[config.mk]
export PLATFORM = ihp-sg13g2
export DESIGN_NAME = status_cond_unit
export DESIGN_NICKNAME = d
export VERILOG_FILES = /design/src/rtl/status_cond_unit_pkg.sv /design/src/rtl/status_cond_unit_cond_check.sv /design/src/rtl/status_cond_unit.sv
export SDC_FILE = /design/constraint.sdc
export NUM_CORES = 1
export LEC_CHECK = 0
export BUFFER_PORTS_ARGS = -buffer_cell sg13g2_buf_2
export CAP_MARGIN = 5
export CORE_MARGIN = 30
export CORE_UTILIZATION = 52
export DETAILED_ROUTE_END_ITERATION = 16
export PLACE_DENSITY = 0.81
export SLEW_MARGIN = 20
export SYNTH_ARGS = -nofsm -noshare
export SYNTH_HDL_FRONTEND = slang
export SYNTH_SLANG_ARGS = --single-unit
[constraint.sdc]
create_clock -name clk -period 2 [get_ports clk]
set_clock_uncertainty 0.2 [all_clocks]
set_input_delay 0.4 -clock clk [delete_from_list [all_inputs] [get_ports clk]]
set_output_delay 0.4 -clock clk [all_outputs]
set_load 0.02 [all_outputs]
[src/rtl/status_cond_unit_pkg.sv]
// Shared ARM condition-code and NZCV flag definitions (ALU, control unit, status unit).
package status_cond_unit_pkg;

    localparam int unsigned COND_W = 4;
    localparam int unsigned FLAGS_W = 4;

    localparam logic [COND_W-1:0] COND_EQ = 4'b0000;
    localparam logic [COND_W-1:0] COND_NE = 4'b0001;
    localparam logic [COND_W-1:0] COND_CS = 4'b0010;
    localparam logic [COND_W-1:0] COND_CC = 4'b0011;
    localparam logic [COND_W-1:0] COND_MI = 4'b0100;
    localparam logic [COND_W-1:0] COND_PL = 4'b0101;
    localparam logic [COND_W-1:0] COND_VS = 4'b0110;
    localparam logic [COND_W-1:0] COND_VC = 4'b0111;
    localparam logic [COND_W-1:0] COND_HI = 4'b1000;
    localparam logic [COND_W-1:0] COND_LS = 4'b1001;
    localparam logic [COND_W-1:0] COND_GE = 4'b1010;
    localparam logic [COND_W-1:0] COND_LT = 4'b1011;
    localparam logic [COND_W-1:0] COND_GT = 4'b1100;
    localparam logic [COND_W-1:0] COND_LE = 4'b1101;
    localparam logic [COND_W-1:0] COND_AL = 4'b1110;
    localparam logic [COND_W-1:0] COND_NV = 4'b1111;

    localparam int unsigned FLAG_N = 3;
    localparam int unsigned FLAG_Z = 2;
    localparam int unsigned FLAG_C = 1;
    localparam int unsigned FLAG_V = 0;

endpackage

[src/rtl/status_cond_unit_cond_check.sv]
// ARM condition-field evaluator: 4-bit cond against NZCV flags, purely combinational.
module cond_check
    import status_cond_unit_pkg::*;
(
    input  logic [COND_W-1:0]  cond,
    input  logic [FLAGS_W-1:0] flags,
    output logic               pass_c
);

    logic n_flag;
    logic z_flag;
    logic c_flag;
    logic v_flag;

    assign n_flag = flags[FLAG_N];
    assign z_flag = flags[FLAG_Z];
    assign c_flag = flags[FLAG_C];
    assign v_flag = flags[FLAG_V];

    // Decode the condition mnemonic against the selected flags.
    always_comb begin
        pass_c = 1'b0;
        unique case (cond)
            COND_EQ: pass_c = z_flag;
            COND_NE: pass_c = !z_flag;
            COND_CS: pass_c = c_flag;
            COND_CC: pass_c = !c_flag;
            COND_MI: pass_c = n_flag;
            COND_PL: pass_c = !n_flag;
            COND_VS: pass_c = v_flag;
            COND_VC: pass_c = !v_flag;
            COND_HI: pass_c = c_flag && !z_flag;
            COND_LS: pass_c = !c_flag || z_flag;
            COND_GE: pass_c = (n_flag == v_flag);
            COND_LT: pass_c = (n_flag != v_flag);
            COND_GT: pass_c = !z_flag && (n_flag == v_flag);
            COND_LE: pass_c = z_flag || (n_flag != v_flag);
            COND_AL: pass_c = 1'b1;
            COND_NV: pass_c = 1'b0;
            default: pass_c = 1'b0;
        endcase
    end

endmodule

[src/rtl/status_cond_unit.sv]
// NZCV status register, ID condition check with EXE flag forwarding,
// EXE execute tracking and a saturating count of condition-failed instructions.
module status_cond_unit
    import status_cond_unit_pkg::*;
#(
    parameter bit          FORWARD = 1'b1,
    parameter int unsigned CNT_W   = 16
) (
    input  logic               clk,
    input  logic               rst,
    input  logic               freeze,
    input  logic               flush,
    input  logic               id_valid,
    input  logic [COND_W-1:0]  id_cond,
    input  logic               exe_s,
    input  logic [FLAGS_W-1:0] alu_status,
    output logic [FLAGS_W-1:0] status_q,
    output logic               alu_carry,
    output logic               id_cond_pass,
    output logic               exe_exec,
    output logic               flag_we,
    output logic [CNT_W-1:0]   skip_cnt
);

    logic [FLAGS_W-1:0] eff_flags_c;
    logic               skip_event_c;

    // An S-instruction only writes flags when it really executes.
    assign flag_we = exe_exec & exe_s;

    // The ALU always consumes committed flags, never forwarded ones.
    assign alu_carry = status_q[FLAG_C];

    // Let the ID check see flags being written by EXE this cycle.
    assign eff_flags_c = (FORWARD && flag_we) ? alu_status : status_q;

    cond_check u_cond_check (
        .cond   (id_cond),
        .flags  (eff_flags_c),
        .pass_c (id_cond_pass)
    );

    // Counted only for real instructions that actually leave ID this cycle.
    assign skip_event_c = id_valid & ~id_cond_pass & ~freeze & ~flush;

    // Architectural status register.
    always_ff @(posedge clk or posedge rst) begin
        if (rst) begin
            status_q <= '0;
        end else if (flag_we) begin
            status_q <= alu_status;
        end
    end

    // EXE execute flag; flush and freeze both insert a bubble.
    always_ff @(posedge clk or posedge rst) begin
        if (rst) begin
            exe_exec <= 1'b0;
        end else if (flush) begin
            exe_exec <= 1'b0;
        end else if (freeze) begin
            exe_exec <= 1'b0;
        end else begin
            exe_exec <= id_valid & id_cond_pass;
        end
    end

    // Saturating skipped-instruction counter.
    always_ff @(posedge clk or posedge rst) begin
        if (rst) begin
            skip_cnt <= '0;
        end else if (skip_event_c && (skip_cnt != '1)) begin
            skip_cnt <= skip_cnt + CNT_W'(1);
        end
    end

endmodule

## Yosys cells after proc, flatten, opt, wreduce, memory -nomap -nowiden

Index checks and enable logic that the tools add are counted.

- Equality and inequality tests: 18
- Reductions and logical operators: 10
- Add/sub/neg operators: 1
- Multiplexer cells: 4
- Bitwise logic cells: 8

Operator list:

| kind | number |
|---|---|
| $eq 4x4->1 const B | 8 |
| $add 16x1->16 const B | 1 |
| $eq 4x3->1 const B | 4 |
| $ne 16x16->1 const B | 1 |
| $pmux 1 s16 | 1 |
| $eq 4x2->1 const B | 2 |
| $and 1x1->1 | 5 |
| $eq 4x1->1 const B | 1 |
| $logic_not 1->1 | 4 |
| $logic_not 4->1 | 1 |
| $mux 4 | 1 |
| $logic_and 1x1->1 | 3 |
| $not 1->1 | 3 |
| $logic_or 1x1->1 | 2 |
| $mux 1 | 2 |
| $eq 1x1->1 | 1 |
| $ne 1x1->1 | 1 |

- Input bits: 14
- Output and inout port bits: 24
- Bits in registers: 21
- Word-level logic and storage cells: 44

## Logic depth before layout (Yosys ltp)

Gate-level depths: netlist of run 1.

- Depth in word-level cells: 10
- Depth in mapped cells: 11
- Mapped depth without buffers: 8

## By module

A second synthesis of run 1 with hierarchy kept.

- Cell total of the unflattened synthesis: 121
- Area total of the unflattened synthesis: 2135.5 um2

By module, submodules not included:

| module | area each (um2) | times used | sequential area each (um2) | cells an instance |
|---|---|---|---|---|
| status_cond_unit | 1834.4 | 1 | 1028.8 | 96 |
| cond_check | 301.2 | 1 | 0.0 | 25 |

## Worst setup path before layout of run 1

OpenSTA, ideal clock, no wires.

- Path kind: input-to-output
- From: in exe_s
- To: out id_cond_pass
- Stages: 10
- Required time: 1400 ps
- Path buffers: 3
- Arrival time: 1384 ps
- Path slack: 16 ps
- Cells stage by stage: and2_2 > buf_8 > mux4_1 > xor2_1 > nor2_1 > o21ai_1 > a22oi_1 > buf_4 > buf_8 > inv_1

- Word-level cells in the longest chain between the ends: 5
- Elaborated cells between the ends (all ways): 13
- Classes of those cells: 2 x eq/ne; 2 x mux; 1 x bitwise; 8 x reduce/logical

RTL lines:

| what | line | source |
|---|---|---|
| start: declaration | status_cond_unit.sv:15 | `input logic exe_s,` |
| $and 1x1->1 * | status_cond_unit.sv:29 | `assign flag_we = exe_exec & exe_s;` |
| net flag_we | status_cond_unit.sv:21 | `output logic flag_we,` |
| $mux 4 * | status_cond_unit.sv:35 | `assign eff_flags_c = (FORWARD && flag_we) ? alu_status : status_q;` |
| $ne 1x1->1 (tied with other cells) | status_cond_unit_cond_check.sv:35, status_cond_unit_cond_check.sv:37 |  |
| $logic_or 1x1->1 (tied with other cells) | status_cond_unit_cond_check.sv:37 | `COND_LE: pass_c = z_flag \|\| (n_flag != v_flag);` |
| $pmux 1 s16 * | status_cond_unit_cond_check.sv:23 | `unique case (cond)` |
| end: declaration | status_cond_unit.sv:19 | `output logic id_cond_pass,` |

Mark *: on every way through the listed nets, which the timed path passes. The rest lies on a longest branch.

## Final worst setup path of run 1

- From: in exe_s
- To: out id_cond_pass

- Word-level cells in the longest chain between the ends: 5
- Elaborated cells between the ends (all ways): 13
- Classes of those cells: 2 x eq/ne; 2 x mux; 1 x bitwise; 8 x reduce/logical

RTL lines:

| what | line | source |
|---|---|---|
| $and 1x1->1 * | status_cond_unit.sv:29 |  |
| $mux 4 * | status_cond_unit.sv:35 |  |
| net eff_flags_c[1] | status_cond_unit.sv:25 | `logic [FLAGS_W-1:0] eff_flags_c;` |
| $logic_not 1->1 | status_cond_unit_cond_check.sv:27, status_cond_unit_cond_check.sv:33 |  |
| $logic_or 1x1->1 | status_cond_unit_cond_check.sv:33 | `COND_LS: pass_c = !c_flag \|\| z_flag;` |
| $pmux 1 s16 * | status_cond_unit_cond_check.sv:23 |  |

Marked as above.

==> metrics list, run 1 <==
- Die Area: 15200 um^2
- Synthesis produced a netlist with a net count of 125.
- Required time of the critical path: around 1400 ps
- Sequential cells account for between 60% and 70% of the total power.
- Total GRT Usage: approximately 4.2%
* DP Area: 2400 um^2
- For the worst flop-to-flop path, the logic depth is 11.
- Critical Path AT: 1410 ps
* Violation count after the first detailed-route iteration: 90
* Final wirelength: roughly 4700 um
* Final hold violation count: 0
- Warnings from Yosys: 1
* Post-CTS clock slew at the launch and capture registers of the worst setup and hold paths: around 60 ps
- The max-fanout violation count was 0.
* DRC violations left: 0
- Kind of launch point of the worst setup path: primary input
* Violations in the final reports: negative setup slack
- For this floorplan the total number of well-tap instances is 0.
- Summed area of non-filler cells in the final layout: 2560 um^2
- Final period utilization: 101%
- After technology mapping, the gate count stands at roughly 110.
- Area overhead of the layout relative to synthesis: 23.3%
* Leakage dissipation: 93.2 nW
* Switching part of the total: around a quarter
- Global-route wire length before repair: roughly 7100 um
- Maximum buffer depth of the clock tree: 2
- Total vias in the final route: around 1000
- Initial Util: between 50% and 60%
- CTS placed an instance of sg13g2_buf_2 at the clock tree root.
- Highest ir drop seen on vdd: about 3300 uV
- Worst hold path type: reg2reg
- Internal power consumption: about 0.00083 W
- Number of buffers created by CTS: 5
- Net switching component of the power: 0.000268 W
- Diode insertion count for antenna repair: 0
- After layout, the worst setup slack is -12.2 ps.
* Vias in the first global route: between 900 and 1000
- TritonCTS clock tree: done
- Setup repair after global routing could not meet its margin everywhere.
- Slew Limit Fails: 0
- In the final timing run, aggregate negative setup slack is -12.2 ps.
* Length of routed Metal4 wiring: around 150 um
- Period minus WS final: 2010 ps
- Worst hold slack: 101 ps
- Clock latency on the worst-skew pair, taken at its later pin, is approximately 200 ps.
* Syn avg cell area: between 15 and 20 um^2
* GR Overflow Total: 0
- The H-tree was split into 2 levels.
- Cell area power density: ~430 nW/um^2
- In this run the remaining antenna-violating nets after routing total 0.
- Library cells used by synthesis: 25
- Before antenna repair, the detailed router went through 4 iterations.
- Core Footprint: roughly 3800 um^2
- Clk network pwr share: between 10% and 20%
- For the pin with the worst max-slew slack, the measured transition is about 290 ps.
- Counting instances, the worst hold path has a depth of 1.
- Routability Congestion: approximately 0.53
- Initial antenna violation count: 0
- Share of post-route cells with drive strength above 1: 31.1%
- Crit Path Max Fanout: 7
- Once detailed placement completed, the half-perimeter wirelength came to 3690 um.
- For this run, the top clock speed supported by timing is roughly 0.5 GHz.
* Ratio of routed vias to standard cells: approximately 6
* Pin count of the biggest net entering global routing: 9
* Routing usage on Metal4: 0%
- The synthesized design contains 21 register bits.
* Die span in y: approximately 120 um
- The share of total power dissipated in combinational logic is about a quarter.
- For this run, global-route usage on Metal3 was measured as 6.32%.
* Maxcap violations: 0
- The global routing stage identified its most utilized layer as Metal2.
- Startpoint-to-endpoint class of the critical path: in2out
* Std-Cell Rows: 16
- Setup violations remaining at the end of the flow were counted as 1.
- CP Capture Type: output port
- Relative slew slack: around 89%
- IO buf count: 37
- Sequential element share of the synthesized area: 49.6%
* Net count, final: between 150 and 200
- Detailed routing placed a total of 1980 um of wire on Metal3.
- Total chip power: 0.00109 W
* Routed length per placed instance: 28.7 um
* DIE WIDTH: between 100 and 150 um
* Wl on Metal2: around 2600 um
- Run status: finished with violations
- CTS saw 21 sinks.
* Count of pins on the block boundary: 38
- In the global route stage, Metal2 resource usage came out at between 10% and 20%.
- Summing every instance area after synthesis gives 2080 um^2.
- After clock tree synthesis, the flow added hold-fix buffers numbering 0.
==> layout by cell type (no fill, tap or decap), drive strengths merged, types with 3 or more instances in the layout <==
master / netlist / final
xnor2: 17 / 17
mux2: 6 / 6
dfrbpq: 21 / 21
o21ai: 5 / 5
nor2: 5 / 5
xor2: 3 / 3
and2: 9 / 9
nor3: 3 / 3
nand4: 8 / 8
buf: 5 / 55
inv: 9 / 12
nand3: 9 / 9
==> stage by stage <==
step	utilization, %	cells	setup slack [ps]
final	67.3	164	-12.2
after global routing	67.3	164	-96.0
after CTS	66.3	161	-6.58
after detailed placement	63.0	151	-104
after global placement	63.0	151	-57.2
after floorplan	-	111	16.2
==> power groups by stage <==
stage / logic, W / registers [W] / clock network [W]
CTS: 0.000264 / 0.000677 / 0.000149
finish: 0.000268 / 0.000676 / 0.000150
global route: 0.000288 / 0.000682 / 0.000173
global placement: 0.000243 / 0.000682 / 0
floorplan: 0.000133 / 0.000712 / 0
detailed placement: 0.000249 / 0.000685 / 0
==> per-layer routing <==
| metal | vias to the layer above | part of all wire (%) |
|---|---|---|
| Metal4 | 0 | 3.2 |
| Metal2 | 470 | 55 |
| Metal3 | 35 | 42 |
| Metal1 | 498 | - |
| Metal5 | - | 0 |
==> worst paths after layout <==
kind | start | end | slack [ps]
worst max-delay path | exe_s | id_cond_pass | -10
worst min register to register | skip_cnt[13] | skip_cnt[13] | 100
max in group asynchronous | rst | skip_cnt[13] | 960
min in group asynchronous | rst | skip_cnt[7] | 330
worst min-delay path | skip_cnt[13] | skip_cnt[13] | 100
worst max register to register | exe_exec | skip_cnt[14] | 100
==> area by class of cell <==
cell class                 count  area (um^2)
sequential                    21         1030
multi-input combinational     76          922
clock inverter                 3         16.3
clock buffer                   5         45.4
fill                         194         1240
inverter                       9         49.0
timing repair buffer          50          499
==> cell usage after synthesis <==
| master | count | area [um^2] |
|---|---|---|
| sg13g2_a21o_1 | 1 | 12.7 |
| sg13g2_a21oi_1 | 2 | 18.1 |
| sg13g2_a22oi_1 | 1 | 10.8 |
| sg13g2_and2_1 | 8 | 72.6 |
| sg13g2_and2_2 | 1 | 10.9 |
| sg13g2_and3_1 | 1 | 12.7 |
| sg13g2_and4_1 | 2 | 29.0 |
| sg13g2_buf_1 | 2 | 14.5 |
| sg13g2_buf_4 | 1 | 14.5 |
| sg13g2_buf_8 | 2 | 47.2 |
| sg13g2_dfrbpq_1 | 21 | 1030 |
| sg13g2_inv_1 | 9 | 49.0 |
| sg13g2_mux2_1 | 1 | 18.1 |
| sg13g2_mux2_2 | 5 | 99.8 |
| sg13g2_mux4_1 | 1 | 38.1 |
| sg13g2_nand2_1 | 2 | 14.5 |
| sg13g2_nand3_1 | 9 | 81.6 |
| sg13g2_nand4_1 | 8 | 87.1 |
| sg13g2_nor2_1 | 5 | 36.3 |
| sg13g2_nor2b_1 | 1 | 9.07 |
| sg13g2_nor3_1 | 2 | 18.1 |
| sg13g2_nor3_2 | 1 | 16.3 |
| sg13g2_o21ai_1 | 5 | 45.4 |
| sg13g2_xnor2_1 | 17 | 247 |
| sg13g2_xor2_1 | 3 | 43.5 |
==> cell families (layout without fill, tap and decap cells) <==
| logic type | after synthesis | after routing | share of synthesized area (%) |
|---|---|---|---|
| mux | 7 | 7 | 7.52 |
| simple gates | 40 | 40 | 18.7 |
| xor+xnor | 20 | 20 | 14.0 |
| compound gates | 9 | 9 | 4.19 |
| flops | 21 | 21 | 49.6 |
| buf+inv | 14 | 67 | 6.03 |
==> critical path, stage by stage <==
cell and delay [ps]:
sg13g2_buf_16 50, sg13g2_and2_2 150, sg13g2_buf_1 110, sg13g2_mux2_2 190, sg13g2_o21ai_1 50, sg13g2_a21o_1 130
sg13g2_xnor2_1 70, sg13g2_a22oi_1 110, sg13g2_inv_1 80, sg13g2_buf_8 90
==> state kept, by name (all words and copies together) (netlist names) <==
signal and cells:
exe_exec 1, skip_cnt 16, status_q 4
==> what timing repair did <==
item / 4_1_cts / 5_1_grt
setup buffers: 2 / 4
pin swaps: 2 / 3
resized for setup: 3 / 2
setup endpoints to repair: 1 / 15
Power figures use the tool's default switching activity.
==> inputs of run 2 (changes only) <==
--- a/config.mk
+++ b/config.mk
@@ -8,10 +8,11 @@
 export BUFFER_PORTS_ARGS = -buffer_cell sg13g2_buf_2
 export CAP_MARGIN = 5
 export CORE_MARGIN = 30
-export CORE_UTILIZATION = 52
+export CORE_UTILIZATION = 50
 export DETAILED_ROUTE_END_ITERATION = 16
-export PLACE_DENSITY = 0.81
+export PLACE_DENSITY = 0.78
 export SLEW_MARGIN = 20
 export SYNTH_ARGS = -nofsm -noshare
 export SYNTH_HDL_FRONTEND = slang
 export SYNTH_SLANG_ARGS = --single-unit
+export TNS_END_PERCENT = 10
==> run 2 against run 1 <==
Effect of this change:
- the flow still finishes with violations (negative setup slack)
- power is 1.6% lower
- routed wire length shrank 6.9%
- cell area decreased by 3.1%
- critical path depth decreased by 1
- first-iteration DRC count down 19%
- cell count fell by 2.4%
- hold slack worse by 2.3 ps
- via count decreased by 6.9%
- sequential cell count did not move
- sequential power barely moved
- clock-buffer cell count unchanged
- highest routed layer unchanged
==> metrics list, run 2 (synthesis gave the netlist of run 1 again) <==
* Global-route wire length before repair: 6470 um (-9.4%)
* Routability Congestion: 0.535 (+0.22%)
- CP delay by family, top: multiplexers
* Violation count after the first detailed-route iteration: 73 (-19%)
- The final reports fail on negative setup slack.
- The number of clock sinks seen by CTS is 21 (unchanged).
- Cell mode on critical path: sg13g2_buf_2
* Worst skew pair latency: 200 ps (about the same)
- The count of final max-slew check failures was 0 (unchanged).
- The tightest min-delay check is of the reg2reg type.
* TAP cells: 0 (unchanged)
- The total die area is 15500 um^2 (+2.0%).
- Leaving out fill and tap cells, the most frequent cell in the layout is sg13g2_buf_2.
* Maximum buffer depth of the clock tree: 2 (unchanged)
* Max FFs per register: 16 (unchanged)
- Metal3 track demand over resource: 5.62% (-0.71 points)
- The Metal2 layer usage reported by global route came to 10.2% (-0.98 points).
- The number of levels the H-tree was split into is 2 (unchanged).
- Required time of the critical path: 1400 ps (about the same)
* Buffer type at the clock tree root: sg13g2_buf_2
- The global routing usage summed across all routing layers was 3.83% (-0.41 points).
- IO buf count: 37 (unchanged)
- The via count normalized by instance count came to 5.84 (-4.6%).
* Total vias in the final route: 934 (-6.9%)
* Die span in y: 124 um (+1.0%)
- Highest ir drop seen on vdd: 3370 uV (+1.3%)
- In this run the most used layer during global routing was Metal2.
- Largest register by flop count: skip_cnt
- The standby leakage power was 101 nW (+8.3%).
* Crit Path Max Fanout: 7 (unchanged)
* Final hold violation count: 0 (unchanged)
- Vias in the first global route: 932 (-6.4%)
- The critical path is of the in2out type.
* Worst path setup slack after routing: -5.11 ps (+7.08 ps)
- The final period utilization came to 100% (-0.35 points).
* Std-Cell Rows: 16 (unchanged)
- Core Footprint: 3860 um^2 (+1.5%)
* Initial antenna violation count: 0 (unchanged)
- Count of TritonRoute iterations in the first routing pass: 6 (+2)
- Switching part of the total: 24.0% (-0.43 points)
- The portion of total power attributed to the clock network came to 13.5% (-0.2 points).
- TritonCTS clock tree: done
- The flow ran to the end, but the final reports show violations.
- Count of pins on the block boundary: 38 (unchanged)
- Net count, final: 173 (-2.3%)
- The total wire length after detailed routing was 4380 um (-6.9%).
* DP Area: 2400 um^2 (+0.30%)
- Critical path buffers and inverters: 3 (-1)
* Maximum operating frequency: 0.499 GHz (+0.35%)
* Combinational Power Share: 23.5% (-1.0 points)
- Cell area power density: 434 nW/um^2 (+1.6%)
- Routing usage on Metal4: 0% (unchanged)
- The max-fanout violation count is 0 (unchanged).
- The delay of the slowest cell on the worst path is 260 ps (+70 ps).
- Highest-count cells in the layout ignoring fill and taps: sg13g2_buf_2 (42), sg13g2_dfrbpq_1 (20), sg13g2_xnor2_1 (17)
- Register share of total power: 62.9% (+1.1 points)
- Number of buffers created by CTS: 5 (unchanged)
* Relative slew slack: 88.2% (-0.34 points)
- The shortest clock period the worst path allows after layout is 2010 ps (-7.08 ps).
* Diode insertion count for antenna repair: 0 (unchanged)
* Post-Place Setup Slack: -96.0 ps (+8.20 ps)
* Unrepaired setup endpoints after global routing: yes
* Critical Path AT: 1410 ps (about the same)
- The largest registers in the layout are skip_cnt (16), status_q (4), exe_exec (1).
* Internal power consumption: 0.000818 W (-1.0%)
- The clock transition at the register clock pins on the worst setup and hold paths after CTS is 60 ps (about the same).
* Area overhead of the layout relative to synthesis: 19.5%
- Cells along the critical path: buf_2 -> and2_2 -> mux4_1 -> xor2_1 -> nor2_1 -> o21ai_1 -> a22oi_1 -> inv_1 -> buf_2
* Kind of launch point of the worst setup path: primary input
* Worst-margin pin slew: 296 ps (+8.60 ps)
* Share of post-route cells with drive strength above 1: 31.9% (+0.78 points)
- The net load switching power was 0.000259 W (-3.3%).
- Summed area of non-filler cells in the final layout: 2480 um^2 (-3.1%)
- Slowest CP cell: sg13g2_mux4_1
- The count of filler cells inserted in the layout came to 192 (-1.0%).
- The width of the chip came to 124 um (+1.0%).
* Total chip power: 0.00108 W (-1.6%)
- The remaining routing DRC violations came to 0 (unchanged).
* Maxcap violations: 0 (unchanged)
- The starting density of the core came to 53.8% (-0.82 points).
* Setup_tns: -5.11 ps (+7.08 ps)
* Hpwl dp: 3620 um (-1.9%)
* DRT antenna net count: 0 (unchanged)
* GR Overflow Total: 0 (unchanged)
* Routed length per placed instance: 27.4 um (-4.6%)
- STA classifies the critical path endpoint as an output port.
- Pin count of the biggest net entering global routing: 9 (unchanged)
* Final core occ: 64.2% (-3.1 points)
* Number of endpoints failing setup at the final stage: 1 (unchanged)
## run 2: stage by stage
stage	hold slack [ps]	instances
floorplan	124	111
global placement	82.6	150
detailed placement	84.7	150
CTS	105	159
global route	115	160
finish	99.0	160
## run 2: final timing paths
| path | startpoint | end | slack, ps | depth (start not counted) |
|---|---|---|---|---|
| worst max-delay path | exe_s | id_cond_pass | -5 | 9 |
| worst min register to register | skip_cnt[4] | skip_cnt[4] | 100 | 1 |
| max in group asynchronous | rst | skip_cnt[8] | 980 | 3 |
| worst max register to register | exe_exec | skip_cnt[12] | 90 | 11 |
| min in group asynchronous | rst | status_q[3] | 330 | 2 |
| worst min-delay path | skip_cnt[4] | skip_cnt[4] | 100 | 1 |
## run 2: power groups by stage
| stage | clock network, W | registers (W) | logic [W] |
|---|---|---|---|
| CTS | 0.000151 | 0.000677 | 0.000254 |
| finish | 0.000146 | 0.000678 | 0.000253 |
| global placement | 0 | 0.000683 | 0.000247 |
| detailed placement | 0 | 0.000688 | 0.000251 |
| floorplan | 0 | 0.000712 | 0.000133 |
| global route | 0.000172 | 0.000681 | 0.000272 |
## run 2: area by class of cell
class | count | area [um^2] | area share (%)
repair buffers | 46 | 417 | 16.8
multi-input cells | 76 | 922 | 37.2
inverters | 9 | 49.0 | 1.98
clock inverters | 3 | 16.3 | 0.658
flip-flops and latches | 21 | 1030 | 41.6
clock buffers | 5 | 45.4 | 1.83
## run 2: what timing repair did
action	CTS	global route
setup endpoints to repair	1	3
resized for setup	0	1
setup buffers	1	1
pin swaps	1	2
hold buffers	0	0
## run 2: layer usage
metal   part of all wire, %  vias to the layer above  routed length, um
Metal1                    -                      493                  -
Metal2                   58                      415               2560
Metal3                   39                       26               1730
Metal4                  2.2                        0                 95
Metal5                    0                        -                  0
==> inputs of run 3 (changes only) <==
--- a/config.mk
+++ b/config.mk
@@ -5,12 +5,13 @@
 export SDC_FILE = /design/constraint.sdc
 export NUM_CORES = 1
 export LEC_CHECK = 0
+export ABC_AREA = 1
 export BUFFER_PORTS_ARGS = -buffer_cell sg13g2_buf_2
 export CAP_MARGIN = 5
 export CORE_MARGIN = 30
 export CORE_UTILIZATION = 50
 export DETAILED_ROUTE_END_ITERATION = 16
-export PLACE_DENSITY = 0.78
+export PLACE_DENSITY = 0.77
 export SLEW_MARGIN = 20
 export SYNTH_ARGS = -nofsm -noshare
 export SYNTH_HDL_FRONTEND = slang
==> run 3 against run 2 <==
Effect of this change:
- global-route usage up 0.64 points
- power grew 18%
- core utilization down 1.0 points
- synthesized cell count increased by 52%
- cell area up 17%
- the run now ends clean
- synthesized area up 12%
- clock-buffer cell count is the same
- clock power about the same
- sequential cell count is the same
- register-to-register slack better by 70 ps
- via count grew 37%
- combinational power grew 65%
==> metrics list, run 3 <==
- The flow ran to the end, and the final reports show no timing, DRC or antenna violations.
* Launching point of the worst reg2reg path: exe_exec
- TritonCTS built the clock tree.
- The mean instance size in the synthesized netlist was 13.8 um^2 (-26%).
* WHS Path Cells: 2 (+1)
- Synthesized net count: 183 (+46%)
- Sequential element share of the synthesized area: 44.1% (-5.4 points)
* Worst Hold Launch: skip_cnt[8]
- Counting flops per register, the top entry is skip_cnt.
* Most frequent standard cell in the layout excluding fill and tap cells: sg13g2_nand2_1
* Critical Path AT: 1380 ps (-30 ps)
- TAP cells: 0 (unchanged)
- Vias in the first global route: 1242 (+33%)
- The post-synthesis cell count was 169 (+52%).
- Total standard cell area after synthesis: 2330 um^2 (+12%)
- The total of max-cap violations came to 0 (unchanged).
* Buffer type at the clock tree root: sg13g2_buf_2
- The number of antenna repair diodes is 0 (unchanged).
- The shortest clock period the worst path allows after layout was 1980 ps (-23.5 ps).
- Number of buffers created by CTS: 5 (unchanged)
* Routing usage on Metal4: 0.200% (+0.20 points)
* GR Overflow Total: 0 (unchanged)
- Post-synth top area cell: sg13g2_dfrbpq_1
- Number of fill cells in the layout: 267 (+39%)
- Cell types with the highest counts after synthesis: sg13g2_nand2_1 (47), sg13g2_nand3_1 (25), sg13g2_dfrbpq_1 (21)
* Length of routed Metal4 wiring: 304 um (+220%)
- Hpwl dp: 4370 um (+21%)
- Pin count of the biggest net entering global routing: 9 (unchanged)
* Routability Congestion: 0.505 (-5.6%)
* Die span in y: 128 um (+3.1%)
- The instance area at placement came to 2710 um^2 (+13%).
- The remaining routing DRC violations came to 0 (unchanged).
- The number of levels the H-tree was split into came to 2 (unchanged).
* Hold Path Sink: skip_cnt[8]
* Die Area: 16500 um^2 (+6.3%)
- The number of buffers on the longest clock path was 2 (unchanged).
* Cells taking the most area after synthesis: sg13g2_dfrbpq_1 (44%), sg13g2_nand2_1 (15%), sg13g2_nand3_1 (9.7%)
- Setup_tns: 0 ps (+5.11 ps)
- Leaving out fill and tap cells, the most frequent cells in the layout are sg13g2_nand2_1 (44), sg13g2_buf_2 (42), sg13g2_nand3_1 (25).
- Max FFs per register: 16 (unchanged)
- DIE WIDTH: 128 um (+3.1%)
- The number of hold violations in the final report came to 0 (unchanged).
- Top flop regs: skip_cnt (16), status_q (4), exe_exec (1)
* Maximum operating frequency: 0.505 GHz (+1.2%)
- The detailed-routing iteration count for the pre-antenna-repair pass came to 4 (-2).
- The via count normalized by instance count was 5.55 (-4.9%).
* Core Footprint: 4600 um^2 (+19%)
* Register bit total from synthesis: 21 (unchanged)
- The total length of routed Metal3 wires is 2070 um (+20%).
- Leading cell type by number of instances after synthesis: sg13g2_nand2_1
* Net count, final: 243 (+40%)
* Number of sinks driven by the clock tree: 21 (unchanged)
* Metal3 track demand over resource: 6.11% (+0.49 points)
- Share of post-route cells with drive strength above 1: 28.3% (-3.6 points)
* Library cells used by synthesis: 19 (-24%)
- The count of buffers from port buffering is 37 (unchanged).
* Final wirelength: 5360 um (+22%)
* Routed length per placed instance: 23.3 um (-15%)
* Post-CTS clock slew at the launch and capture registers of the worst setup and hold paths: 60 ps (about the same)
* Slack of the worst reg-to-reg path: 160 ps (+70 ps)
- The initial DRC count was 108 (+48%).
- Total vias in the final route: 1277 (+37%)
- The cell depth of the worst flop-to-flop path was 13 (+2).
* Number of endpoints failing setup at the final stage: 0 (-1)
- Worst-margin pin slew: 223 ps (-72.5 ps)
- The number of standard cells in the layout, taps in and fillers out was 230 (+44%).
- Relative to the synthesized area, the layout overhead comes to 24.8%.
* Most used DFF post-synth: sg13g2_dfrbpq_1
- GR Metal2 Demand/Resource: 12.3% (+2.1 points)
* Relative slew slack: 91.1% (+2.9 points)
- Leakage dissipation: 118 nW (+17%)
* Kind of launch point of the worst setup path: primary input
* Worst hold path type: reg2reg
- The count of final max-slew check failures was 0 (unchanged).
* Warnings from Yosys: 1 (unchanged)
- The wire length of the first global-routing pass was 8010 um (+24%).
* Total GRT Usage: 4.47% (+0.64 points)
- Summed area of non-filler cells in the final layout: 2910 um^2 (+17%)
- The critical path is of the in2out type.
* Max-fanout violation count: 0 (unchanged)
- The final period utilization was 99.1% (-1.2 points).
* GRT busiest layer: Metal2
- Required time of the critical path: 1400 ps (about the same)
* Std-Cell Rows: 18 (+2)
- Worst skew pair latency: 200 ps (about the same)
- Crit Path Max Fanout: 7 (unchanged)
* Highest ir drop seen on vdd: 2490 uV (-26%)
- The initial antenna violation count was 0 (unchanged).
- The worst setup path is captured at an output port.
- Initial Util: 50.6% (-3.1 points)
- The share of the synthesized area in the top cell type was 44.1% (-5.4 points).
* Instance count after placement with tap cells included: 214 (+43%)
* Number of buffers added to fix hold violations after cts: 0 (unchanged)
- The power density over cell area was 435 nW/um^2 (+0.17%).
* Count of pins on the block boundary: 38 (unchanged)
- Unrepaired setup endpoints after global routing: yes
- In this run the critical register-to-register path is captured at skip_cnt[3].
* DRT antenna net count: 0 (unchanged)
- The wire length on Metal2 came to 2990 um (+17%).
run 3: critical path: stages:
cell and delay [ps]:
sg13g2_buf_8 50, sg13g2_nand2_2 90, sg13g2_nand2b_1 80, sg13g2_nor2b_2 150, sg13g2_nand2_1 70, sg13g2_nand3_1 40
sg13g2_nand2b_1 60, sg13g2_o21ai_1 150, sg13g2_nand2_2 80, sg13g2_nor2_2 70, sg13g2_inv_2 40, sg13g2_buf_8 80
run 3: cell families after synthesis:
family,count (synthesis),synth area share (%)
buf+inv,24,7.32
simple gates,101,37.0
xor+xnor,11,6.85
compound gates,12,4.67
flops,21,44.1
run 3: worst max path at each step:
stage | cells after the start | startpoint | endpoint
after floorplan | 12 | skip_cnt[0] | skip_cnt[4]
after global placement | 11 | exe_s | id_cond_pass
after detailed placement | 11 | exe_s | id_cond_pass
after CTS | 13 | exe_s | id_cond_pass
after global routing | 11 | exe_exec | id_cond_pass
final | 12 | exe_s | id_cond_pass
run 3: per-layer routing:
layer | share of wire, % | vias to the layer above
Metal1 | - | 679
Metal2 | 56 | 542
Metal3 | 39 | 56
Metal4 | 5.7 | 0
Metal5 | 0 | -
run 3: area by class of cell:
cell class                 count  area, um^2  share of cell area [%]
clock buffer                   5        45.4                    1.56
clock inverter                 3        16.3                   0.561
inverter                      19         105                    3.62
multi-input combinational    124        1160                    39.8
sequential                    21        1030                    35.5
timing repair buffer          58         552                    19.0
run 3: report_power, final:
part	total, W	switching [W]	internal, W
sequential	0.000704	0.0000400	0.000664
clock	0.000144	0.0000900	0.0000544
combinational	0.000417	0.000240	0.000176
total	0.00127	0.000370	0.000895
run 3: metrics by stage:
stage | hold slack (ps) | total power (W) | util, % | setup WS (ps)
2_1_floorplan | 133 | 0.000939 | - | 101
3_3_place_gp | 87.9 | 0.00107 | 58.9 | -18.3
3_5_place_dp | 99.9 | 0.00108 | 58.9 | -76.4
4_1_cts | 117 | 0.00124 | 61.4 | 4.57
5_1_grt | 132 | 0.00133 | 63.2 | -81.2
6_report | 107 | 0.00127 | 63.2 | 18.4
run 3: what timing repair did:
| item | in CTS | in global routing |
|---|---|---|
| setup buffers | 5 | 3 |
| setup endpoints to repair | 1 | 16 |
| gates resized for setup | 5 | 10 |
| pin swaps | 4 | 8 |
| cloned | 0 | 0 |
